## src/rtl/iir_pkg.sv

```systemverilog
// iir_pkg: shared IIR datapath constants and the FIFO pointer-width helper
package iir_pkg;
    localparam int NB    = 9;
    localparam int DEPTH = 8;
    function automatic int ptr_w(input int depth);
        return $clog2(depth);
    endfunction
endpackage

```

## src/rtl/iir_out_fifo_if.sv

```systemverilog
// iir_out_fifo_if: sample-in / show-ahead-out bundle; slave = FIFO, master = filter+sink side
interface iir_out_fifo_if #(
    parameter int NB    = iir_pkg::NB,
    parameter int DEPTH = iir_pkg::DEPTH
);
    localparam int CW = iir_pkg::ptr_w(DEPTH) + 1;
    logic [NB-1:0] din;
    logic          vin;
    logic          rd_en;
    logic          clr_ovf;
    logic [NB-1:0] dout;
    logic          vout;
    logic          full;
    logic [CW-1:0] count;
    logic          ovf;
    modport slave  (input  din, vin, rd_en, clr_ovf, output dout, vout, full, count, ovf);
    modport master (output din, vin, rd_en, clr_ovf, input  dout, vout, full, count, ovf);
endinterface

```

## src/rtl/fifo_regfile.sv

```systemverilog
// fifo_regfile: DEPTH x NB storage, one sync write port, one async read port, cleared on reset
module fifo_regfile #(
    parameter int NB    = iir_pkg::NB,
    parameter int DEPTH = iir_pkg::DEPTH,
    parameter int PW    = iir_pkg::ptr_w(DEPTH)
) (
    input  logic          clk,
    input  logic          rst_n,
    input  logic          we,
    input  logic [PW-1:0] waddr,
    input  logic [NB-1:0] wdata,
    input  logic [PW-1:0] raddr,
    output logic [NB-1:0] rdata
);
    logic [NB-1:0] mem [DEPTH];
    always_ff @(posedge clk or negedge rst_n)
        if (!rst_n)
            for (int i = 0; i < DEPTH; i++) mem[i] <= '0;
        else if (we)
            mem[waddr] <= wdata;
    assign rdata = mem[raddr];
endmodule

```

## src/rtl/iir_out_fifo.sv

```systemverilog
// iir_out_fifo: circular output buffer after the IIR filter; show-ahead read, sticky ovf on dropped samples
module iir_out_fifo #(
    parameter int NB    = iir_pkg::NB,
    parameter int DEPTH = iir_pkg::DEPTH
) (
    input  logic          clk,
    input  logic          rst_n,
    iir_out_fifo_if.slave bus
);
    localparam int PW = iir_pkg::ptr_w(DEPTH);
    localparam int CW = PW + 1;
    logic [PW-1:0] wr_ptr, rd_ptr;
    logic [CW-1:0] cnt;
    logic          ovf_q, vout, full, pop, push, drop;
    assign vout = cnt != '0;
    assign full = cnt == CW'(DEPTH);
    assign pop  = vout & bus.rd_en;
    // a full FIFO still accepts a sample when the head leaves in the same cycle
    assign push = bus.vin & (~full | pop);
    assign drop = bus.vin & full & ~pop;
    fifo_regfile #(.NB(NB), .DEPTH(DEPTH), .PW(PW)) u_rf (
        .clk   (clk),
        .rst_n (rst_n),
        .we    (push),
        .waddr (wr_ptr),
        .wdata (bus.din),
        .raddr (rd_ptr),
        .rdata (bus.dout)
    );
    always_ff @(posedge clk or negedge rst_n)
        if (!rst_n) begin
            wr_ptr <= '0;
            rd_ptr <= '0;
            cnt    <= '0;
            ovf_q  <= 1'b0;
        end else begin
            wr_ptr <= wr_ptr + PW'(push);
            rd_ptr <= rd_ptr + PW'(pop);
            cnt    <= cnt + CW'(push) - CW'(pop);
            // a drop wins over a clear in the same cycle
            ovf_q  <= drop | (ovf_q & ~bus.clr_ovf);
        end
    assign bus.vout  = vout;
    assign bus.full  = full;
    assign bus.count = cnt;
    assign bus.ovf   = ovf_q;
endmodule

```

## src/flat_wrapper.sv

```systemverilog
// flat-port wrapper written by rule: the top's interface ports become plain ports
module iir_out_fifo_flat 
#(
    parameter int NB    = iir_pkg::NB,
    parameter int DEPTH = iir_pkg::DEPTH
)
  (clk, rst_n, bus_din, bus_vin, bus_rd_en, bus_clr_ovf, bus_dout, bus_vout, bus_full, bus_count, bus_ovf);
  iir_out_fifo_if #(.NB(NB), .DEPTH(DEPTH)) bus_i ();
  input  logic clk;
  input  logic rst_n;
  input wire logic [$bits(bus_i.din)-1:0] bus_din;
  input wire logic [$bits(bus_i.vin)-1:0] bus_vin;
  input wire logic [$bits(bus_i.rd_en)-1:0] bus_rd_en;
  input wire logic [$bits(bus_i.clr_ovf)-1:0] bus_clr_ovf;
  output wire logic [$bits(bus_i.dout)-1:0] bus_dout;
  output wire logic [$bits(bus_i.vout)-1:0] bus_vout;
  output wire logic [$bits(bus_i.full)-1:0] bus_full;
  output wire logic [$bits(bus_i.count)-1:0] bus_count;
  output wire logic [$bits(bus_i.ovf)-1:0] bus_ovf;
  assign bus_i.din = bus_din;
  assign bus_i.vin = bus_vin;
  assign bus_i.rd_en = bus_rd_en;
  assign bus_i.clr_ovf = bus_clr_ovf;
  assign bus_dout = bus_i.dout;
  assign bus_vout = bus_i.vout;
  assign bus_full = bus_i.full;
  assign bus_count = bus_i.count;
  assign bus_ovf = bus_i.ovf;
  iir_out_fifo #(.NB(NB), .DEPTH(DEPTH)) u_core (.clk(clk), .rst_n(rst_n), .bus(bus_i));
endmodule
```

## config.mk

```make
export PLATFORM = asap7
export DESIGN_NAME = iir_out_fifo_flat
export DESIGN_NICKNAME = d
export VERILOG_FILES = /design/src/rtl/iir_pkg.sv /design/src/rtl/iir_out_fifo_if.sv /design/src/rtl/fifo_regfile.sv /design/src/rtl/iir_out_fifo.sv /design/src/flat_wrapper.sv
export SDC_FILE = /design/constraint.sdc
export NUM_CORES = 1
export LEC_CHECK = 0
export BUFFER_PORTS_ARGS = -buffer_cell BUFx4_ASAP7_75t_R
export CAP_MARGIN = 20
export CORE_UTILIZATION = 60
export CORNER = TC
export DETAILED_ROUTE_END_ITERATION = 6
export HOLD_SLACK_MARGIN = 8.0
export PLACE_DENSITY = 0.82
export SLEW_MARGIN = 20
export SYNTH_ARGS = -nofsm -noshare
export SYNTH_HDL_FRONTEND = slang
export SYNTH_SLANG_ARGS = --single-unit
```

## constraint.sdc

```tcl
# times in ps, capacitances in fF
create_clock -name clk -period 584 [get_ports clk]
set_input_delay 58.4 -clock clk [delete_from_list [all_inputs] [get_ports clk]]
set_output_delay 58.4 -clock clk [all_outputs]
set_load 1 [all_outputs]
```

# Yosys cells after proc, flatten, opt, wreduce, memory -nomap -nowiden
# Index checks and enable logic that the tools add are counted.
# totals
regBits	83
elab_cells	40
# op_classes
n_mux	6
reduce_logical	2
add_sub_neg	4
n_lt_le_gt_ge	3
eq_ne	1
bitwise_logic	12
# op_table
operator	n
$bwmux W72	1
$bmux W9 S3	1
$demux W9 S3	1
$mux W9	3
$ge A4 B4 Y1 const B	2
$not A3 Y4	2
$add A3 B1 Y3	2
$and A1 B1 Y1	5
$add A4 B1 Y4	1
$eq A4 B4 Y1 const B	1
$lt A4 B1 Y1 const B	1
$reduce_bool A4 Y1	1
$sub A4 B1 Y4	1
$not A1 Y1	3
$or A1 B1 Y1	2
$logic_and A1 B1 Y1	1

# Logic depth before layout (Yosys ltp)
# Gate-level depths: netlist (run 1).
# logic_depth
depth_word	6
mapped_depth	7

# Modules after synthesis
# Synthesis (run 1) repeated with hierarchy kept, for this count alone.
# hier_totals
cells_unflattened	440
area_unflattened_um2	64.750
# modules_own_cells
mod	cells_each	n_inst	seq_area_each_um2	area_each_um2
fifo_regfile	376	1	27.294	55.448
iir_out_fifo	64	1	4.170	9.302

# Least setup slack after synthesis (run 1)
# Ideal clock, no wire load.
# synth_path
path_kind	register to register
startpoint	reg u_core.cnt[1], in the netlist u_core.bus.count[1]
endpoint	reg u_core.cnt[2], in the netlist u_core.bus.count[2]
slack_ps	297.2
path_stages_with_launch	8
t_arrival_ps	267.9
required_time_ps	565.1
period_less_slack_ps	286.8
cell_sequence	DFFASRHQNx1 -> NAND2x1 -> OR4x2 -> BUFx12f -> AND2x2 -> NAND2x1 -> FAx1 -> XNOR2x2
# synth_via
elab_chain_cells	6
elab_cells_between_ends	8
classes_between	add/sub (2); eq/ne (1); bitwise (4); reduce/logical (1)
# synth_lines
item	line	source
start: declaration	iir_out_fifo.sv:13	logic [CW-1:0] cnt;
start signal: assignment	iir_out_fifo.sv:39	cnt <= cnt + CW'(push) - CW'(pop);
$reduce_bool A4 Y1 / $eq A4 B4 Y1 (equally long branches)	iir_out_fifo.sv:15, iir_out_fifo.sv:16	
$and A1 B1 Y1 / $not A1 Y1 (equally long branches)	iir_out_fifo.sv:17, iir_out_fifo.sv:19	
$or A1 B1 Y1	iir_out_fifo.sv:19	assign push = bus.vin & (~full | pop);
$and A1 B1 Y1	iir_out_fifo.sv:19	
$add A4 B1 Y4	iir_out_fifo.sv:39	
$sub A4 B1 Y4 *	iir_out_fifo.sv:39	
# Every way passes the cells marked *; elsewhere a longest branch is shown, timed or not.
# A chain may end at the register's enable or synchronous reset.

# Worst setup path after layout (run 1)
# layout_path
startpoint	reg u_core.rd_ptr[1]
endpoint	out bus_dout[0]
# layout_via
elab_chain_cells	4
# layout_lines
item	line	source
start: declaration	iir_out_fifo.sv:12	logic [PW-1:0] wr_ptr, rd_ptr;
start signal: assignment	iir_out_fifo.sv:38	rd_ptr <= rd_ptr + PW'(pop);
$not A3 Y4 (implied by the code)	fifo_regfile.sv:21	assign rdata = mem[raddr];
$bmux W9 S3	fifo_regfile.sv:21	
$mux W9 (implied by the code) (2 in a row)	fifo_regfile.sv:21	
end: declaration	flat_wrapper.sv:15	output wire logic [$bits(bus_i.dout)-1:0] bus_dout;
# Every way passes these cells. The select of a mux whose other input is x is not followed.

==> results of run 1 <==
[worst max-delay path: cells and delay by family, from the launching register on]
family                 cells  cell delay, ps
and+or+nand+nor            1              34
DFF                        1              66
buffers and inverters      2              88
AOI/OAI and AO/OA          2              94
[flip-flops by register name, indices dropped and copies added (netlist names)]
signal            count
u_core.bus.ovf        1
u_core.wr_ptr         3
u_core.rd_ptr         3
u_core.u_rf.mem      72
u_core.bus.count      4
[final cells by class]
class / count / area [sq um] / area share (%)
tap: 76 / 2.216 / 3.000
clock buffer: 15 / 1.327 / 1.796
sequential: 83 / 31.46 / 42.60
inverter: 44 / 1.954 / 2.645
multi-input combinational: 291 / 29.77 / 40.31
timing repair buffer: 33 / 3.426 / 4.639
clock inverter: 1 / 0.07290 / 0.09870
tie: 83 / 3.630 / 4.915
[cells by family after synthesis]
logic type / Yosys count / share of synthesized area (%)
xor+xnor: 8 / 1.940
buf+inv: 74 / 8.371
other cells: 1 / 0.06540
fa+ha+maj: 1 / 0.3052
compound gates: 186 / 28.76
simple gates: 96 / 13.52
flops: 83 / 47.05
[per-layer routing]
| metal | global-route usage (%) | vias up | share of wire, % |
|---|---|---|---|
| M7 | 0 | - | 0 |
| M4 | 2.293 | 27 | 15 |
| M3 | 20.13 | 398 | 49 |
| M2 | 26.10 | 2506 | 34 |
| M6 | 0 | 0 | 0 |
| M5 | 3.053 | 0 | 2.4 |
| M1 | - | 1650 | - |
[worst min path at each step]
stage,to,slack [ps],cells after the start
detailed placement,u_core.bus.ovf$_DFF_PN0_,69,2
floorplan,u_core.bus.count[0]$_DFF_PN0_,37,0
CTS,u_core.bus.ovf$_DFF_PN0_,15,3
global route,u_core.bus.ovf$_DFF_PN0_,11,3
finish,u_core.bus.count[0]$_DFF_PN0_,16,1
global placement,u_core.bus.ovf$_DFF_PN0_,69,2
[metrics by stage]
step	instance area [sq um]	utilization [%]
CTS	73.86	68.37
global placement	72.46	67.07
detailed placement	72.46	67.07
global route	73.86	68.37
floorplan	70.47	-
finish	73.86	68.37
[placed cells by master, fill, tap and decap left out]
master / instances
DFFASRHQNx1_ASAP7_75t_R: 83
TIEHIx1_ASAP7_75t_R: 83
AO21x1_ASAP7_75t_R: 73
AOI21x1_ASAP7_75t_R: 53
INVx1_ASAP7_75t_R: 43
NAND2x1_ASAP7_75t_R: 32
BUFx4_ASAP7_75t_R: 29
OA211x2_ASAP7_75t_R: 27
AND3x1_ASAP7_75t_R: 20
OR3x1_ASAP7_75t_R: 13
OA21x2_ASAP7_75t_R: 13
BUFx2_ASAP7_75t_R: 13
AO21x2_ASAP7_75t_R: 10
AND4x1_ASAP7_75t_R: 9
OR2x2_ASAP7_75t_R: 9
OAI21x1_ASAP7_75t_R: 9
AND2x4_ASAP7_75t_R: 6
XNOR2x2_ASAP7_75t_R: 5
INVx3_ASAP7_75t_R: 2
AND2x2_ASAP7_75t_R: 2
XOR2x2_ASAP7_75t_R: 2
NAND2x2_ASAP7_75t_R: 2
BUFx6f_ASAP7_75t_R: 2
BUFx3_ASAP7_75t_R: 2
OR4x2_ASAP7_75t_R: 1
OR4x1_ASAP7_75t_R: 1
XNOR2x1_ASAP7_75t_R: 1
AO32x1_ASAP7_75t_R: 1
NOR2x1_ASAP7_75t_R: 1
FAx1_ASAP7_75t_R: 1
BUFx10_ASAP7_75t_R: 1
BUFx8_ASAP7_75t_R: 1
[power groups by stage]
stage	logic [uW]	clock network, uW	registers [uW]
floorplan	394	0	350
global placement	463	0	359
detailed placement	470	0	362
CTS	471	90.6	356
global route	493	95.9	361
finish	471	89.4	356
==> results.py, run 1 <==
metrics = {
    "run_status": {
        "outcome": "finished, final reports clean",
    },
    "placement": {
        "detailed_place_hpwl_microns": 920.7,
        "pre_cts_slack_ps": 232.1,
        "placed_cells": 610,
        "gp_congestion": 0.5436,
        "buffer_ports.inserted": 29,
    },
    "logic_synthesis": {
        "yosys.area.top_type_share_pct": 47.05,
        "yosys.cell_count.top_type": "DFFASRHQNx1_ASAP7_75t_R",
        "netlist-cell-type-count": 30,
        "synth.largest_area_cell": "DFFASRHQNx1_ASAP7_75t_R",
        "ys.warnings.count": 1,
        "ys_top_cells_by_count": "83 x DFFASRHQNx1_ASAP7_75t_R, 73 x AO21x1_ASAP7_75t_R, 53 x AOI21x1_ASAP7_75t_R, 43 x INVx1_ASAP7_75t_R, 32 x NAND2x1_ASAP7_75t_R",
        "syn-mean-instance-area_sq_um": 0.1489,
        "post_synthesis_async_set_or_reset_flop_share_pct": 100.0,
        "ys_seq_area_share_pct": 47.05,
        "syn-instance-count": 449,
        "syn_area_sq_um": 66.88,
        "synthFlopType": "DFFASRHQNx1_ASAP7_75t_R",
        "ys_seq_elements": 83,
        "post_synth_main_area_contributors": "DFFASRHQNx1_ASAP7_75t_R 47%, AO21x1_ASAP7_75t_R 9.5%, AOI21x1_ASAP7_75t_R 9.2%",
    },
    "global_route": {
        "grt_start_max_net_pins": 84,
        "grt_util_all_layers_pct": 10.45,
        "first_global_vias": 4042,
        "first_pass_grt_wire_length_mm": 2.125,
        "gr-total-overflow": 0,
    },
    "die": {
        "die_x_microns": 12.56,
        "floorplan.io_pins": 30,
        "rows": 38,
        "die_area_sq_um": 157.7,
        "core-area_sq_um": 108.0,
        "dieHeight_microns": 12.56,
        "floorplan.initialDensity_pct": 61.90,
    },
    "power": {
        "internal-power_uw": 579.2,
        "switching_share_pct": 36.80,
        "clock_network_power_share_pct": 9.8,
        "power.static_leakage_uw": 0.04585,
        "power_density_nw_per_um2": 12410,
        "power.share.combinational_pct": 51.4,
        "power_switching_uw": 337.3,
        "p_total_uw": 916.5,
        "ir_worst_vdd_mv": 5.688,
        "part_of_the_total_power_dissipated_in_sequential_elements_pct": 38.8,
    },
    "clock_network": {
        "cts-root-buf": "BUFx2_ASAP7_75t_R",
        "cts_hold_buffers": 0,
        "worst_skew_pair.late_latency_ps": 65,
        "numClockSinks": 83,
        "cts.path.max_buffers": 2,
        "path_clk_slew_ps": 36,
        "ctsResizeCount": 0,
        "tritoncts.num_buffers": 9,
        "post-cts-setup-buffers": 0,
        "tritoncts": "done",
        "h-tree-depth": 3,
    },
    "worst_setup_path": {
        "timing.critical_path.required_ps": 526,
        "critPathLaunchType": "flip-flop",
        "critical_path.startpoint": "u_core.rd_ptr[1]$_DFF_PN0_",
        "timing.critical_path.to": "bus_dout[0]",
        "critPathSlowestCell": "OA211x2_ASAP7_75t_R",
        "worstReg2RegEnd": "u_core.u_rf.mem[36]$_DFFE_PN0P_",
        "cp_endpoint_kind": "output pin",
        "timing.reg2reg.worst_path_depth": 5,
        "critical_path_arrival_ps": 349,
        "crit_chain": "INVx1, OA211x2, OR3x1, OA21x2, BUFx4",
        "cp_max_fo": 18,
        "reg2reg_setup_slack_ps": 220,
        "crit_path_category": "flip-flop to output pin",
        "timing.critical_path.slowest_cell_delay_ps": 72,
        "rr_startpoint": "u_core.bus.count[1]$_DFF_PN0_",
    },
    "finish": {
        "n_fill_cell": 614,
        "antenna_cells_inserted": 0,
        "area_growth_syn_to_layout_pct": 10.44,
        "post_layout_nonfiller_instances": 626,
        "nets": 560,
        "drive_gt1_share_pct": 23.09,
    },
    "drt": {
        "vias": 4581,
        "ant_nets": 0,
        "detail_route.first_pass.iterations": 4,
        "route.detailed.drc": 0,
        "m3RoutedLength_microns": 651,
        "wl_mm": 1.332,
        "wl_m4_microns": 199,
        "average_wire_per_standard_cell_microns": 2.128,
        "routedLengthm2_microns": 449,
        "detail_route.vias_per_cell": 7.318,
        "drt_first_iter_violations": 142,
    },
    "timing": {
        "timing.setup.tns_ps": 0,
        "final.hold.worst_slack_ps": 16.16,
        "worst_slack_ps": 176.3,
        "final-setup-viol-count": 0,
        "worst_pin_slew_ps": 231.1,
        "post_route_clock_period_utilization_pct": 69.82,
        "time_the_worst_path_needs_with_i_o_delays_and_setup_ps": 407.7,
        "final_report_max_slew_violation_count": 0,
        "skew_ps": 5.764,
        "setup_repair_after_global_routing_missed_its_margin": "false",
        "number_of_failing_hold_endpoints_at_the_final_stage": 0,
        "slew_headroom_pct": 27.80,
        "maxClockFrequency_mhz": 2453,
    },
    "worst_hold_path": {
        "worst_hold_path_type": "input pin to asynchronous set/reset pin",
    },
    "job": {
        "cap_violations": 0,
    },
}
Note: power is estimated with default switching activity, not from simulation.
==> run 2, diff against run 1 <==
Settings changed: CORE_UTILIZATION 60 to 55, PLACE_DENSITY 0.82 to 0.79.
Clock period 584 ps to 330 ps, I/O delays scaled along.
==> run 2 against run 1 <==
- the flow now finishes with violations (negative setup slack)
- clock power is 79% higher
- hold slack worse by 8.3 ps
- global-route usage is 0.19 points higher
- first-iteration DRC count is 14% higher
- critical path depth is 2 higher
- combinational power is 100% higher
- register-to-register slack worse by 180 ps
- power is 90% higher
- non-clock buffer count is 32 higher
- sequential power is 76% higher
- sequential share of layout area is 2.2 points lower
- largest cell class unchanged
- highest routed layer unchanged
==> results.py, run 2 (same netlist as run 1, synthesis figures left out) <==
metrics = {
    "job": {
        "cap_violations": 0,
    },
    "worst_setup_path": {
        "critical_path_arrival_ps": 301,
        "critPathSlowestCell": "DFFASRHQNx1_ASAP7_75t_R",
        "crit_path_category": "flip-flop to output pin",
        "timing.reg2reg.worst_path_depth": 6,
        "largest_delay_contributor_family_on_the_critical_path": "compound AO/OA/AOI/OAI gates",
        "reg2reg_setup_slack_ps": 38,
        "cp_num_buf_inv": 3,
        "cp_endpoint_kind": "output pin",
        "timing.critical_path.slowest_cell_delay_ps": 64,
        "worstReg2RegEnd": "u_core.u_rf.mem[47]$_DFFE_PN0P_",
        "rr_startpoint": "u_core.bus.count[0]$_DFF_PN0_",
        "crit_chain": "BUFx3, BUFx6f, NAND2x1, OA211x2, AO21x1, OA21x2, BUFx4",
        "timing.critical_path.required_ps": 297,
        "cp_max_fo": 5,
        "critPathLaunchType": "flip-flop",
    },
    "finish": {
        "antenna_cells_inserted": 0,
        "drive_gt1_share_pct": 28.15,
        "largest_register_ffs": 72,
        "nets": 592,
        "n_fill_cell": 600,
        "stdcell_area_sq_um": 77.94,
        "area_growth_syn_to_layout_pct": 16.55,
        "post-route-util_pct": 65.84,
        "final_cell_mix": "83 x DFFASRHQNx1_ASAP7_75t_R, 83 x TIEHIx1_ASAP7_75t_R, 73 x AO21x1_ASAP7_75t_R",
        "registers.top_by_ff_count": "u_core.u_rf.mem",
    },
    "die": {
        "core-area_sq_um": 118.4,
        "die_x_microns": 13.03,
        "floorplan.initialDensity_pct": 56.49,
        "dieHeight_microns": 13.03,
        "rows": 40,
        "die_area_sq_um": 169.7,
        "floorplan.io_pins": 30,
    },
    "power": {
        "ir_worst_vdd_mv": 11.23,
        "power_density_nw_per_um2": 22380,
        "power.static_leakage_uw": 0.05181,
    },
    "timing": {
        "number_of_failing_hold_endpoints_at_the_final_stage": 0,
        "setup_repair_after_global_routing_missed_its_margin": "true",
        "slew_headroom_pct": 28.22,
        "post_route_clock_period_utilization_pct": 101.3,
        "maxClockFrequency_mhz": 2992,
        "worst_slack_ps": -4.201,
        "timing.setup.tns_ps": -7.973,
        "time_the_worst_path_needs_with_i_o_delays_and_setup_ps": 334.2,
        "final_report_max_slew_violation_count": 0,
        "worst_pin_slew_ps": 229.7,
        "skew_ps": 3.391,
        "final-setup-viol-count": 3,
    },
    "clock_network": {
        "tritoncts.num_buffers": 9,
        "tritoncts": "done",
        "h-tree-depth": 3,
        "cts-root-buf": "BUFx4_ASAP7_75t_R",
        "path_clk_slew_ps": 23,
        "worst_skew_pair.late_latency_ps": 63,
        "numClockSinks": 83,
        "cts.path.max_buffers": 2,
    },
    "global_route": {
        "grt_start_max_net_pins": 84,
        "gr-total-overflow": 0,
        "first_global_vias": 4212,
        "grt_util_all_layers_pct": 10.63,
        "first_pass_grt_wire_length_mm": 2.228,
    },
    "drt": {
        "detail_route.first_pass.iterations": 4,
        "vias": 4777,
        "wl_mm": 1.430,
        "average_wire_per_standard_cell_microns": 2.170,
        "detail_route.vias_per_cell": 7.249,
        "drt_first_iter_violations": 162,
        "route.detailed.drc": 0,
        "ant_nets": 0,
    },
    "worst_hold_path": {
        "worst_hold_path_type": "input pin to asynchronous set/reset pin",
    },
    "placement": {
        "gp_congestion": 0.5432,
        "detailed_place_hpwl_microns": 913.2,
        "detailed_place.area_sq_um": 73.77,
        "buffer_ports.inserted": 29,
    },
    "run_status": {
        "outcome": "finished, violations left",
        "violations": "negative setup slack",
    },
}
==> run 2: worst reg2reg max path: stages (launching register included) <==
cell and delay [ps]:
DFFASRHQNx1_ASAP7_75t_R 83, INVx3_ASAP7_75t_R 17, OR4x2_ASAP7_75t_R 45, BUFx6f_ASAP7_75t_R 32, BUFx6f_ASAP7_75t_R 49, AND2x4_ASAP7_75t_R 38
AO21x1_ASAP7_75t_R 24
==> run 2: worst max path at each step <==
stage,start,end,slack (ps),depth (start not counted)
floorplan,u_core.bus.count[1]$_DFF_PN0_,u_core.bus.count[2]$_DFF_PN0_,43,7
global placement,u_core.rd_ptr[1]$_DFF_PN0_,bus_dout[3],48,6
detailed placement,u_core.bus.count[0]$_DFF_PN0_,u_core.u_rf.mem[40]$_DFFE_PN0P_,48,6
CTS,u_core.rd_ptr[0]$_DFF_PN0_,bus_dout[1],0.3,6
global route,u_core.rd_ptr[1]$_DFF_PN0_,bus_dout[2],-13,6
finish,u_core.rd_ptr[1]$_DFF_PN0_,bus_dout[2],-4,7
==> run 2: timing repair <==
item / in CTS / in global routing
resized for setup: 21 / 20
setup buffers: 3 / 0
hold buffers: 11 / 0
endpoints found under the setup margin: 9 / 9
hold endpoints to repair: 61 / 0
pin swaps: 0 / 1
cloned: 5 / 0
==> run 2: layout make-up <==
class / count / area [sq um] / share of cell area, %
multi-input cells: 291 / 30.06 / 38.57
tie cells: 83 / 3.630 / 4.658
well taps: 80 / 2.333 / 2.993
repair buffers: 65 / 7.115 / 9.128
flip-flops and latches: 83 / 31.46 / 40.37
inverters: 44 / 2.027 / 2.600
clock buffers: 13 / 1.312 / 1.684
==> run 2: per-layer routing <==
| layer | track usage (%) | routed length, microns | up-vias |
|---|---|---|---|
| M7 | 0 | 0 | - |
| M6 | 0 | 0 | 0 |
| M5 | 2.966 | 30 | 0 |
| M4 | 2.034 | 184 | 29 |
| M3 | 21.28 | 724 | 377 |
| M2 | 26.02 | 490 | 2660 |
| M1 | - | - | 1711 |
==> run 2: metrics by stage <==
stage	power (uW)	hold slack (ps)	setup WS, ps	instances
final	1745	7.830	-4.201	659
after global routing	1804	8.014	-12.51	659
after floorplan	1316	11.84	43.22	531
after global placement	1477	66.92	47.99	627
after detailed placement	1490	67.52	48.01	627
after CTS	1704	9.378	0.3007	659
==> run 2: where the power goes <==
group | leakage [uW] | internal, uW | switching (uW)
Sequential | 0.0143 | 505 | 123
Combinational | 0.0360 | 538 | 419
Clock | 0.00152 | 68.2 | 92.3
Total | 0.0518 | 1110 | 634
==> run 3, diff against run 2 <==
Settings changed: CORE_UTILIZATION 55 to 60, PLACE_DENSITY 0.79 to 0.82.
Clock period 330 ps to 390 ps, I/O delays scaled along.
==> run 3 against run 2 <==
- the run now ends clean
- largest cell class unchanged
- highest routed layer unchanged
- critical path type unchanged
- final area down 2.4%
- flip-flop and latch count stayed put
- register-to-register slack improved by 51 ps
- critical path depth fell by 2
- largest power group unchanged
==> results.py, run 3 (same netlist as run 1, synthesis figures left out) <==
metrics = {
    "worst_setup_path": {
        "timing.critical_path.slowest_cell_delay_ps": 73,
        "cp_num_buf_inv": 2,
        "critPathSlowestCell": "DFFASRHQNx1_ASAP7_75t_R",
        "critPathLaunchType": "flip-flop",
        "cp_endpoint_kind": "output pin",
        "largest_delay_contributor_family_on_the_critical_path": "buffers and inverters",
        "crit_path_category": "flip-flop to output pin",
        "reg2reg_setup_slack_ps": 89,
        "cp_max_fo": 38,
        "critical_path_arrival_ps": 337,
        "crit_chain": "BUFx3, OA211x2, OR3x1, OA21x2, BUFx4",
        "timing.critical_path.required_ps": 351,
    },
    "global_route": {
        "grt_util_all_layers_pct": 11.02,
        "first_pass_grt_wire_length_mm": 2.233,
        "first_global_vias": 4191,
        "grt_start_max_net_pins": 84,
        "gr-total-overflow": 0,
    },
    "finish": {
        "post_layout_nonfiller_instances": 649,
        "final_cell_mix": "83 x DFFASRHQNx1_ASAP7_75t_R, 83 x TIEHIx1_ASAP7_75t_R, 73 x AO21x1_ASAP7_75t_R",
        "area_growth_syn_to_layout_pct": 13.80,
        "registers.top_by_ff_count": "u_core.u_rf.mem",
        "largest_register_ffs": 72,
        "drive_gt1_share_pct": 26.35,
        "antenna_cells_inserted": 0,
        "post-route-util_pct": 70.45,
        "stdcell_area_sq_um": 76.11,
        "nets": 583,
    },
    "placement": {
        "detailed_place.area_sq_um": 73.19,
        "placed_cells": 617,
        "detailed_place_hpwl_microns": 966,
        "buffer_ports.inserted": 29,
        "gp_congestion": 0.5873,
    },
    "timing": {
        "timing.setup.tns_ps": 0,
        "slew_headroom_pct": 63.10,
        "post_route_clock_period_utilization_pct": 96.32,
        "setup_repair_after_global_routing_missed_its_margin": "false",
        "number_of_failing_hold_endpoints_at_the_final_stage": 0,
        "time_the_worst_path_needs_with_i_o_delays_and_setup_ps": 375.7,
        "maxClockFrequency_mhz": 2662,
        "final-setup-viol-count": 0,
        "final_report_max_slew_violation_count": 0,
        "worst_pin_slew_ps": 118.1,
        "skew_ps": 6.243,
    },
    "clock_network": {
        "h-tree-depth": 3,
        "cts-root-buf": "BUFx2_ASAP7_75t_R",
        "tritoncts": "done",
        "cts.path.max_buffers": 2,
        "tritoncts.num_buffers": 9,
        "path_clk_slew_ps": 42,
        "worst_skew_pair.late_latency_ps": 68,
        "numClockSinks": 83,
    },
    "drt": {
        "wl_m4_microns": 205,
        "routedLengthm2_microns": 463,
        "drt_first_iter_violations": 205,
        "average_wire_per_standard_cell_microns": 2.177,
        "detail_route.first_pass.iterations": 4,
        "route.detailed.drc": 0,
        "m3RoutedLength_microns": 705,
        "ant_nets": 0,
        "wl_mm": 1.413,
        "detail_route.vias_per_cell": 7.364,
        "vias": 4779,
    },
    "die": {
        "core-area_sq_um": 108.0,
        "die_x_microns": 12.56,
        "dieHeight_microns": 12.56,
        "floorplan.initialDensity_pct": 61.90,
        "die_area_sq_um": 157.7,
        "floorplan.io_pins": 30,
        "rows": 38,
    },
    "job": {
        "cap_violations": 0,
    },
    "power": {
        "power.static_leakage_uw": 0.04925,
        "ir_worst_vdd_mv": 7.838,
        "power_density_nw_per_um2": 18240,
    },
    "worst_hold_path": {
        "worst_hold_path_type": "input pin to flip-flop",
    },
    "run_status": {
        "outcome": "finished, final reports clean",
    },
}
## run 3: where the power goes
group,total [uW],internal [uW],switching (uW)
clock network,134,47.0,87.4
registers,534,425,109
logic,720,396,324
total,1390,868,520
## run 3: metrics by stage
step / power, uW / hold WS, ps / setup WS, ps
6_report: 1388 / 15.45 / 14.35
5_1_grt: 1437 / 9.923 / 1.218
4_1_cts: 1381 / 9.552 / 10.17
3_5_place_dp: 1254 / 70.56 / 91.10
3_3_place_gp: 1243 / 68.17 / 94.03
2_1_floorplan: 1113 / 17.84 / 103.2
## run 3: timing repair
action / in CTS / in global routing
hold endpoints to repair: 58 / 41
gates resized for setup: 0 / 1
hold buffers: 12 / 3
setup buffers: 0 / 0
setup endpoints to repair: 0 / 9
## run 3: worst reg2reg max path: stages, from the launching register on
cell                     delay [ps]
DFFASRHQNx1_ASAP7_75t_R          86
NAND2x1_ASAP7_75t_R              18
OR4x2_ASAP7_75t_R                56
BUFx10_ASAP7_75t_R               39
BUFx3_ASAP7_75t_R                53
AOI21x1_ASAP7_75t_R              16
AO21x1_ASAP7_75t_R               20
## run 3: worst paths after layout
path / startpoint / to / cells past startpoint
worst max-delay path: u_core.rd_ptr[1]$_DFF_PN0_ / bus_dout[2] / 5
worst min-delay path: bus_din[3] / u_core.u_rf.mem[12]$_DFFE_PN0P_ / 3
worst max register to register: u_core.bus.count[1]$_DFF_PN0_ / u_core.u_rf.mem[33]$_DFFE_PN0P_ / 6
worst min register to register: u_core.u_rf.mem[7]$_DFFE_PN0P_ / u_core.u_rf.mem[7]$_DFFE_PN0P_ / 2
max in group asynchronous: rst_n / u_core.u_rf.mem[18]$_DFFE_PN0P_ / 5
min in group asynchronous: rst_n / u_core.bus.count[1]$_DFF_PN0_ / 4
## run 3: area by class of cell
type                    count  area (sq um)
inverters                  44         1.968
clock inverters             4        0.2916
clock buffers              12         1.079
multi-input cells         291         29.77
tie cells                  83         3.630
well taps                  76         2.216
repair buffers             56         5.686
flip-flops and latches     83         31.46
fillers                   539         31.93
## run 3: per-layer routing
metal / part of all wire, % / vias to the layer above / GRT usage, %
M7: 0 / - / 0
M6: 0 / 0 / 0
M5: 2.8 / 0 / 3.155
M4: 15 / 38 / 3.328
M3: 50 / 407 / 21.27
M2: 33 / 2638 / 26.65
M1: - / 1696 / -
